[src/rtl/reg_file_sb.sv]
// Parametrised register file with a destination-busy scoreboard: two combinational read ports,
// one clocked write port, register-0 and flat debug views. Optional write-through bypass: RF_BYPASS_EN.
module reg_file_sb #(
    parameter int  DW = 8,
    parameter int  PW = 3,
    localparam int N  = 2 ** PW
) (
    input  logic            clk,
    input  logic            reset,
    input  logic            wr_en,
    input  logic [PW-1:0]   wr_addr,
    input  logic [DW-1:0]   dat_in,
    input  logic [PW-1:0]   rd_addrA,
    input  logic [PW-1:0]   rd_addrB,
    input  logic            claim_en,
    input  logic [PW-1:0]   claim_addr,
    output logic [DW-1:0]   datA_out,
    output logic [DW-1:0]   datB_out,
    output logic [DW-1:0]   dat0_out,
    output logic            busyA,
    output logic            busyB,
    output logic [N-1:0]    busy_vec,
    output logic            claim_err,
    output logic [DW*N-1:0] regs_flat
);

    logic [DW-1:0] core [N];
    logic [N-1:0]  busy;
    logic [N-1:0]  busy_next;
    logic          wr_hits_claim;

    assign wr_hits_claim = wr_en && (wr_addr == claim_addr);

    // Claim is applied after the write clear so a same-address claim re-targets the register.
    always_comb begin
        busy_next = busy;
        if (wr_en)
            busy_next[wr_addr] = 1'b0;
        if (claim_en)
            busy_next[claim_addr] = 1'b1;
    end

    // NOTE: every core register is reset here because the debug view and read ports must show
    // zeros immediately on reset; a plain RAM without reset would not give that guarantee.
    always_ff @(posedge clk or posedge reset) begin
        if (reset) begin
            for (int i = 0; i < N; i++)
                core[i] <= '0;
            busy      <= '0;
            claim_err <= 1'b0;
        end else begin
            // NOTE: non-blocking assignments keep every flop reading pre-edge values.
            if (wr_en)
                core[wr_addr] <= dat_in;
            busy      <= busy_next;
            claim_err <= claim_en && busy[claim_addr] && !wr_hits_claim;
        end
    end

    assign busy_vec = busy;

    always_comb begin
        for (int i = 0; i < N; i++)
            regs_flat[DW*i +: DW] = core[i];
    end

`ifdef RF_BYPASS_EN
    logic hit_a;
    logic hit_b;

    assign hit_a = wr_en && (wr_addr == rd_addrA);
    assign hit_b = wr_en && (wr_addr == rd_addrB);

    // NOTE: each output is fully assigned on every path, so no latch can be inferred.
    always_comb begin
        datA_out = hit_a ? dat_in : core[rd_addrA];
        datB_out = hit_b ? dat_in : core[rd_addrB];
        dat0_out = (wr_en && (wr_addr == '0)) ? dat_in : core[0];
        busyA    = busy[rd_addrA];
        busyB    = busy[rd_addrB];
        // A pending write frees the register now, unless a claim re-targets it this cycle.
        if (hit_a && !(claim_en && (claim_addr == rd_addrA)))
            busyA = 1'b0;
        if (hit_b && !(claim_en && (claim_addr == rd_addrB)))
            busyB = 1'b0;
    end
`else
    assign datA_out = core[rd_addrA];
    assign datB_out = core[rd_addrB];
    assign dat0_out = core[0];
    assign busyA    = busy[rd_addrA];
    assign busyB    = busy[rd_addrB];
`endif

endmodule

[config.mk]
export PLATFORM = ihp-sg13g2
export DESIGN_NAME = reg_file_sb
export DESIGN_NICKNAME = d
export VERILOG_FILES = /design/src/rtl/reg_file_sb.sv
export SDC_FILE = /design/constraint.sdc
export NUM_CORES = 1
export LEC_CHECK = 0
export BUFFER_PORTS_ARGS = -buffer_cell sg13g2_buf_2
export CORE_AREA = 20 20 134 137
export CTS_BUF_LIST = sg13g2_buf_4 sg13g2_buf_8
export DETAILED_ROUTE_END_ITERATION = 16
export DIE_AREA = 0 0 154 157
export PLACE_DENSITY = 0.88
export SYNTH_ARGS = -nofsm -noshare
export SYNTH_HDL_FRONTEND = slang
export SYNTH_SLANG_ARGS = --single-unit
[constraint.sdc]
create_clock -name clk -period 4.3 [get_ports clk]
set_input_delay 0.43 -clock clk [delete_from_list [all_inputs] [get_ports clk]]
set_output_delay 0.43 -clock clk [all_outputs]
set_load 0.02 [all_outputs]
==> results.json, run 1 <==
{
  "fin_skew_ns": 0.000695,
  "vias_per_cell": 6.75,
  "cp-startpoint": "rd_addrB[0]",
  "fin_tns_setup_ns": 0,
  "gp_congestion": 0.556,
  "max_cap_violations": 0,
  "crit_path_max_fanout": 7,
  "ys_top_cells_by_area": "dfrbpq_1, mux4_1, mux2_1, buf_8, mux2_2",
  "via_count": 2834,
  "layout_common_cells": "buf_2, mux2_1, dfrbpq_1, mux4_1, buf_1",
  "cts-buffers-inserted": 17,
  "initial_core_util_pct": 58.0,
  "overflow": 0,
  "mostFrequentLayoutCell": "buf_2",
  "cts_tree": "done",
  "cts_hold_buf": 0,
  "timing.rr.end": "claim_err",
  "synth_cells": 281,
  "seq_area_um2": 3580,
  "r2r_slack_ns": 3.46,
  "die_x_um": 154,
  "core_area_um2": 12900,
  "fillers": 576,
  "seq_area_frac_synth_pct": 47.8,
  "max_freq_ghz": 0.537,
  "worstPathArrival_ns": 1.43,
  "grt_pass1_wl_mm": 23.6,
  "grtUsageTotal_pct": 9.17,
  "die-height_um": 157,
  "instances_no_fill": 420,
  "grt_pass1_vias": 2987,
  "clock_latency_ns": 0.33,
  "syn_avg_cell_area_um2": 26.6,
  "netlist_area_um2": 7490,
  "rows": 30,
  "synthToLayoutAreaGrowth_pct": 16.6,
  "drc": 0,
  "end_kind": "output port",
  "cp-endpoint": "datB_out[6]",
  "multi_input_area_um2": 3390,
  "nWellTaps": 0,
  "vdd_drop_max_v": 0.00197,
  "grt_max_degree": 17,
  "hold_path.class": "in -> reg",
  "required_ns": 3.87,
  "ant_nets": 0,
  "wirelength_mm": 16.3,
  "cts_buffer_depth": 2,
  "rsz0062_at_grt": "false",
  "clkTransAtPathRegs_ns": 0.03,
  "ctsResizeCount": 0,
  "report.final.slew_viol_count": 0,
  "post-route-period-util_pct": 43.3,
  "start_kind": "input pin",
  "setup_viol": 0,
  "power_density_nw_per_um2": 254,
  "htreeDepth": 4,
  "drive_gt1_share_pct": 36.4,
  "clkSinkCount": 73,
  "dpl.cell_count": 396,
  "synth_seq_cells": 73,
  "io_buffers": 122,
  "leakage_nw": 329,
  "yosysTopAreaCell": "dfrbpq_1",
  "antenna_found_initial": 0,
  "n_antenna_cell": 0,
  "ff2ff_path_depth": 4,
  "cts_setup_buffers": 0,
  "die_area_um2": 24200,
  "hold_viol": 0,
  "drt_first_pass_iters": 4,
  "synth.distinct_cells": 24,
  "violations": "max-fanout violations",
  "slew_headroom_pct": 78.0,
  "synth.top_cell.area_share_pct": 47.8,
  "reg2reg_from": "busy_vec[2]",
  "drv_fanout": 1,
  "synth_nets": 305,
  "num-nets-final": 439,
  "ys_warn_count": 1,
  "drt-wirelength-per-cell_um": 38.7,
  "outcome": "finished, violations left",
  "worstMarginPinSlew_ns": 0.552,
  "cts-root-buf": "buf_4",
  "finalCriticalPeriod_ns": 1.86,
  "drt-initial-drc-count": 145,
  "hpwlAfterDp_mm": 12.6,
  "critPathKind": "in -> out",
  "io_pins": 123
}
## power by group
part	internal, mW	switching [mW]
registers	1.10	0.105
clock network	0.285	0.180
logic	0.286	0.265
## final cells by class
class / count / share of cell area, %
multi-input cells: 169 / 38.8
inverters: 1 / 0.0623
flip-flops and latches: 73 / 40.9
clock inverters: 7 / 0.436
repair buffers: 153 / 15.2
clock buffers: 17 / 4.49
## logic make-up (layout without fill, tap and decap cells)
logic type / Yosys count / after routing / synth area share, %
AOI/OAI and AO/OA: 12 / 12 / 1.62
xor gates and xnor gates: 3 / 3 / 0.582
buffers and inverters: 39 / 178 / 6.95
DFF: 73 / 73 / 47.8
muxes: 119 / 119 / 38.6
and+or+nand+nor: 35 / 35 / 4.46
## through the flow
step	area, µm²	setup WS, ns	util, %	total power [mW]	hold WS (ns)
6_report	8730	2.44	67.7	2.22	0.278
3_5_place_dp	8300	2.43	64.4	1.77	0.330
3_3_place_gp	8300	2.46	64.4	1.75	0.322
5_1_grt	8730	2.39	67.7	2.30	0.251
4_1_cts	8730	2.43	67.7	2.23	0.265
2_1_floorplan	7490	2.39	-	1.54	0.345
## cells in the mapped netlist
master	count
mux2_2	8
mux4_1	36
inv_1	1
xnor2_1	3
o21ai_1	7
buf_1	18
buf_8	11
nand4_1	2
and4_1	1
buf_4	8
nand2b_1	7
a21o_1	2
nor2_2	1
mux2_1	75
buf_2	1
dfrbpq_1	73
nand2_1	9
nor2b_1	4
a21oi_1	2
nor3_1	3
a221oi_1	1
nor2b_2	5
nand3_1	2
and3_1	1
## critical path, stage by stage
cell    delay (ns)
buf_2         0.10
buf_1         0.34
mux4_1        0.33
mux2_1        0.13
buf_2         0.10
## worst min-delay path by stage
stage	start	cells past startpoint	end
6_report	claim_en	2	claim_err
3_5_place_dp	busy_vec[1]	2	busy_vec[1]
4_1_cts	claim_en	2	claim_err
3_3_place_gp	busy_vec[2]	2	busy_vec[2]
2_1_floorplan	busy_vec[2]	2	busy_vec[2]
5_1_grt	claim_en	2	claim_err
## per-layer routing
layer	wire length [µm]	vias up	global-route usage, %
Metal2	8950	1361	24.6
Metal1	-	1420	-
Metal4	351	2	0
Metal3	6960	51	13.6
Metal5	7	-	0
## registers in the layout, indices dropped and copies added (netlist names)
| register | flops |
|---|---|
| busy_vec | 8 |
| dat0_out | 8 |
| regs_flat | 56 |
| claim_err | 1 |
Note: power is estimated with default switching activity, not from simulation.
==> run 2, diff against run 1 <==
- ABC_AREA: unset -> 1
- CORE_AREA: 20 20 134 137 -> 20 20 145 148
- DIE_AREA: 0 0 154 157 -> 0 0 165 168
- PLACE_DENSITY: 0.88 -> 0.82
- clock period: 4.3 -> 1.75 ns (I/O delays scaled with it)
==> results.json, run 2 <==
{
  "outcome": "finished, violations left",
  "violations": "max-fanout violations",
  "overflow": 0,
  "grt_max_degree": 17,
  "dpl.cell_count": 850,
  "clkTransAtPathRegs_ns": 0.04,
  "ys_warn_count": 1,
  "synth.distinct_cells": 17,
  "drt-wirelength-per-cell_um": 25.7,
  "max_freq_ghz": 0.764,
  "leakage_nw": 392,
  "htreeDepth": 4,
  "synth_seq_cells": 73,
  "yosysMostFrequentCell": "nand2_1",
  "fin_tns_setup_ns": 0,
  "drc": 0,
  "ant_nets": 0,
  "grtUsageTotal_pct": 10.8,
  "worstPathArrival_ns": 1.13,
  "cts_setup_buffers": 0,
  "nWellTaps": 0,
  "grt_pass1_vias": 4872,
  "hpwlAfterDp_mm": 18.5,
  "cts-buffers-inserted": 17,
  "vias_per_cell": 5.90,
  "io_buffers": 122,
  "netlist_area_um2": 8590,
  "place_area_um2": 9630,
  "drt-initial-drc-count": 415,
  "setup_viol": 0,
  "initial_core_util_pct": 55.2,
  "drt_first_pass_iters": 5,
  "grt_pass1_wl_mm": 33.6,
  "end_kind": "output port",
  "layout_common_cells": "nand2_1, buf_2, inv_1, nand3_1, dfrbpq_1",
  "gp_congestion": 0.556,
  "instances_no_fill": 876,
  "place_ws_ns": 0.478,
  "seq_area_frac_synth_pct": 41.6,
  "worstMarginPinSlew_ns": 0.438,
  "n_antenna_cell": 0,
  "hold_path.class": "in -> reg",
  "power_density_nw_per_um2": 526,
  "clkSinkCount": 73,
  "die_area_um2": 27700,
  "yosysTopAreaCell": "dfrbpq_1",
  "rsz0062_at_grt": "false",
  "synth_common_cells": "nand2_1, inv_1, nand3_1",
  "synth.top_cell.area_share_pct": 41.6,
  "die_x_um": 165,
  "slew_headroom_pct": 82.5,
  "cts-root-buf": "buf_4",
  "crit_path_max_fanout": 8,
  "via_count": 5165,
  "cts_tree": "done",
  "max_cap_violations": 0,
  "finalCriticalPeriod_ns": 1.31,
  "clock_latency_ns": 0.33,
  "post-route-period-util_pct": 74.8,
  "fin_area_um2": 10100,
  "drive_gt1_share_pct": 17.6,
  "drv_fanout": 1,
  "synth_ff_type": "dfrbpq_1",
  "wirelength_mm": 22.5,
  "hold_viol": 0,
  "io_pins": 123,
  "core_area_um2": 15600,
  "worst_slack_ns": 0.441,
  "antenna_found_initial": 0,
  "fin_skew_ns": 0.00135,
  "mostFrequentLayoutCell": "nand2_1",
  "synth_cells": 710,
  "cts_buffer_depth": 2,
  "start_kind": "input pin",
  "largest_reg_flops": 56,
  "syn_avg_cell_area_um2": 12.1,
  "ys_top_cells_by_area": "dfrbpq_1, nand2_1, nand3_1, o21ai_1, inv_1",
  "die-height_um": 168,
  "critPathKind": "in -> out",
  "rows": 33,
  "vdd_drop_max_v": 0.0132,
  "num-nets-final": 895,
  "synthToLayoutAreaGrowth_pct": 17.4,
  "report.final.slew_viol_count": 0,
  "synth_nets": 734,
  "required_ns": 1.57
}
==> run 2: cell count changes in the layout (fill, tap and decap cells not counted), sizes merged, moves of 3 or more <==
cell,before,now
nand2b,7,1
xnor2,3,0
nor2b,9,0
mux2,83,0
nor2,1,11
o21ai,7,70
inv,8,102
mux4,36,0
nand2,9,324
buf,170,204
nand3,2,85
==> run 2: where the power goes <==
group,switching (mW),internal [mW]
logic,0.875,0.466
registers,0.156,2.65
clock network,0.458,0.701
==> run 2: worst paths after layout <==
| check | start | end | slack (ns) | cells after the start |
|---|---|---|---|---|
| min in group asynchronous | reset | regs_flat[62] | 0.27 | 3 |
| worst min-delay path | dat_in[7] | regs_flat[63] | 0.02 | 3 |
| worst max-delay path | rd_addrB[2] | datB_out[4] | 0.44 | 10 |
| worst min register to register | regs_flat[28] | regs_flat[28] | 0.31 | 2 |
| worst max register to register | busy_vec[3] | claim_err | 1.07 | 6 |
| max in group asynchronous | reset | regs_flat[61] | 1.11 | 5 |
==> run 2: kinds of logic after synthesis <==
family	after synthesis	share of synthesized area, %
and+or+nand+nor	423	38.0
buffers and inverters	142	12.7
DFF	73	41.6
AOI/OAI and AO/OA	70	7.39
xor gates and xnor gates	2	0.338
==> run 2: area by class of cell <==
type                            instances  area [µm²]
Timing Repair Buffer                  189        1620
Clock buffer                           17         392
Multi-Input combinational cell        495        3930
Sequential cell                        73        3580
Fill cell                             862        5480
Clock inverter                          7        38.1
Inverter                               95         539
==> run 2: metal layers <==
metal   share of wire, %  track usage (%)  up-vias  wire length, µm
Metal5              0.30                0        -               68
Metal4               8.1            0.739       12             1830
Metal3                45             17.5      266            10200
Metal2                46             25.9     2331            10400
Metal1                 -                -     2556                -
==> run 2: timing repair <==
item / 4_1_cts / 5_1_grt
endpoints found under the setup margin: 0 / 0
resized for setup: 0 / 0
endpoints found under the hold margin: 0 / 2
hold buffers: 0 / 2
==> run 2: stage by stage <==
step / total power, mW / util, % / hold slack, ns
after floorplan: 3.60 / - / 0.268
after global placement: 4.12 / 61.8 / 0.293
after detailed placement: 4.16 / 61.8 / 0.298
after CTS: 5.32 / 64.6 / 0.00207
after global routing: 5.55 / 64.8 / 0.00226
final: 5.31 / 64.8 / 0.0216
==> run 2: critical path, stage by stage <==
cell	delay, ns
buf_2	0.10
inv_4	0.04
buf_1	0.17
buf_1	0.20
nand2_1	0.10
nand3_1	0.05
nand2_1	0.06
nand2_1	0.04
nand2_1	0.09
buf_2	0.12
==> run 3, diff against run 2 <==
- clock period: 1.75 -> 1.3 ns (I/O delays scaled with it)
==> results.json, run 3 (synthesis gave the netlist of run 2 again) <==
{
  "htreeDepth": 4,
  "drt-initial-drc-count": 256,
  "critPathKind": "reg -> out",
  "clock_latency_ns": 0.34,
  "nWellTaps": 0,
  "crit_path_max_fanout": 4,
  "outcome": "finished, violations left",
  "start_kind": "flip-flop",
  "violations": "max-fanout violations",
  "wl_metal3_mm": 10.3,
  "report.final.slew_viol_count": 0,
  "clkSinkCount": 73,
  "post-route-period-util_pct": 93.3,
  "post-route-util_pct": 66.2,
  "drive_gt1_share_pct": 18.7,
  "clkTransAtPathRegs_ns": 0.03,
  "max_cap_violations": 0,
  "drc": 0,
  "cts_setup_buffers": 0,
  "drv_fanout": 1,
  "hold_path.class": "in -> reg",
  "hp-start": "claim_addr[1]",
  "ant_nets": 0,
  "end_kind": "output port",
  "gp_congestion": 0.558,
  "hpwlAfterDp_mm": 18.3,
  "worstMarginPinSlew_ns": 0.346,
  "vias_per_cell": 5.75,
  "setup_viol": 0,
  "vdd_drop_max_v": 0.0151,
  "finalCriticalPeriod_ns": 1.21,
  "worstPathArrival_ns": 1.08,
  "timing.rr.end": "claim_err",
  "grt_pass1_vias": 5019,
  "ff2ff_path_depth": 6,
  "cts-buffers-inserted": 17,
  "min_to": "busy_vec[7]",
  "drt_first_pass_iters": 4,
  "power_density_nw_per_um2": 695,
  "hold_path_depth": 3,
  "cts_tree": "done",
  "leakage_nw": 379,
  "overflow": 0,
  "via_count": 5105,
  "drt-wirelength-per-cell_um": 25.4,
  "die_x_um": 165,
  "initial_core_util_pct": 55.2,
  "io_pins": 123,
  "instances_no_fill": 888,
  "largest_reg_flops": 56,
  "wirelength_mm": 22.5,
  "core_area_um2": 15600,
  "hold_viol": 0,
  "mostFrequentLayoutCell": "nand2_1",
  "rows": 33,
  "die-height_um": 168,
  "grt_max_degree": 17,
  "fin_skew_ns": 0.00287,
  "required_ns": 1.17,
  "io_buffers": 122,
  "grt_pass1_wl_mm": 34.0,
  "antenna_found_initial": 0,
  "rsz0062_at_grt": "false",
  "cts_buffer_depth": 2,
  "max_freq_ghz": 0.824,
  "dr_wl_metal4_mm": 1.39,
  "grtUsageTotal_pct": 11.0,
  "fin_tns_setup_ns": 0,
  "r2r_slack_ns": 0.63,
  "n_antenna_cell": 0,
  "synthToLayoutAreaGrowth_pct": 20.0,
  "die_area_um2": 27700,
  "cts-root-buf": "buf_4",
  "reg2reg_from": "busy_vec[5]",
  "dpl.cell_count": 855,
  "layout_common_cells": "nand2_1, buf_2, inv_1, nand3_1, o21ai_1",
  "wl_metal2_mm": 10.9,
  "num-nets-final": 907,
  "slew_headroom_pct": 86.2
}
==> run 3: changes by cell type in the layout (fill, tap and decap cells not counted), sizes merged <==
cell         before  now
buf             204  209
dlygate4sd3       2    9
==> run 3: per-layer routing <==
layer | vias up | global-route usage, % | part of all wire [%]
Metal1 | 2589 | - | -
Metal2 | 2306 | 26.4 | 48
Metal3 | 208 | 17.8 | 46
Metal4 | 2 | 0.739 | 6.2
Metal5 | - | 0 | 0.035
==> run 3: critical path, cell delays in order, from the launching register on <==
cell      delay, ns
dfrbpq_1       0.21
inv_1          0.07
nand2_1        0.05
nand3_1        0.13
nand2_1        0.08
nand2_1        0.06
nand2_1        0.05
buf_2          0.10
==> run 3: stage by stage <==
| stage | hold slack [ns] | area [µm²] | worst slack [ns] | power [mW] |
|---|---|---|---|---|
| 2_1_floorplan | 0.223 | 8590 | 0.328 | 4.83 |
| 3_3_place_gp | 0.292 | 9730 | 0.200 | 5.55 |
| 6_report | 0.0332 | 10300 | 0.0867 | 7.17 |
| 4_1_cts | 0.0277 | 10300 | 0.0482 | 7.19 |
| 3_5_place_dp | 0.295 | 9730 | 0.194 | 5.60 |
| 5_1_grt | 0.0305 | 10300 | 0.00624 | 7.50 |
==> run 3: final cells by class <==
type,instances,area (µm²)
multi-input cells,495,3930
repair buffers,201,1830
flip-flops and latches,73,3580
fillers,854,5250
inverters,95,541
clock buffers,17,392
clock inverters,7,38.1
==> run 3: worst max path at each step <==
| stage | from | to | slack (ns) | cells after the start |
|---|---|---|---|---|
| floorplan | reset | busy_vec[0] | 0.33 | 1 |
| global placement | rd_addrA[2] | datA_out[0] | 0.20 | 9 |
| detailed placement | wr_addr[0] | regs_flat[26] | 0.19 | 6 |
| CTS | dat0_out[0] | datA_out[0] | 0.05 | 7 |
| global route | dat0_out[0] | datA_out[0] | 0.006 | 7 |
| finish | dat0_out[7] | datA_out[7] | 0.09 | 7 |
==> run 3: timing repair <==
item                                    CTS  global route
endpoints found under the setup margin    0             3
hold endpoints to repair                 17             0
gates resized for setup                   0             4
hold buffers                              9             0
==> run 3: where the power goes <==
part / internal, mW / switching [mW] / total, mW
clock network: 0.944 / 0.625 / 1.57
logic: 0.650 / 1.17 / 1.82
registers: 3.57 / 0.205 / 3.78
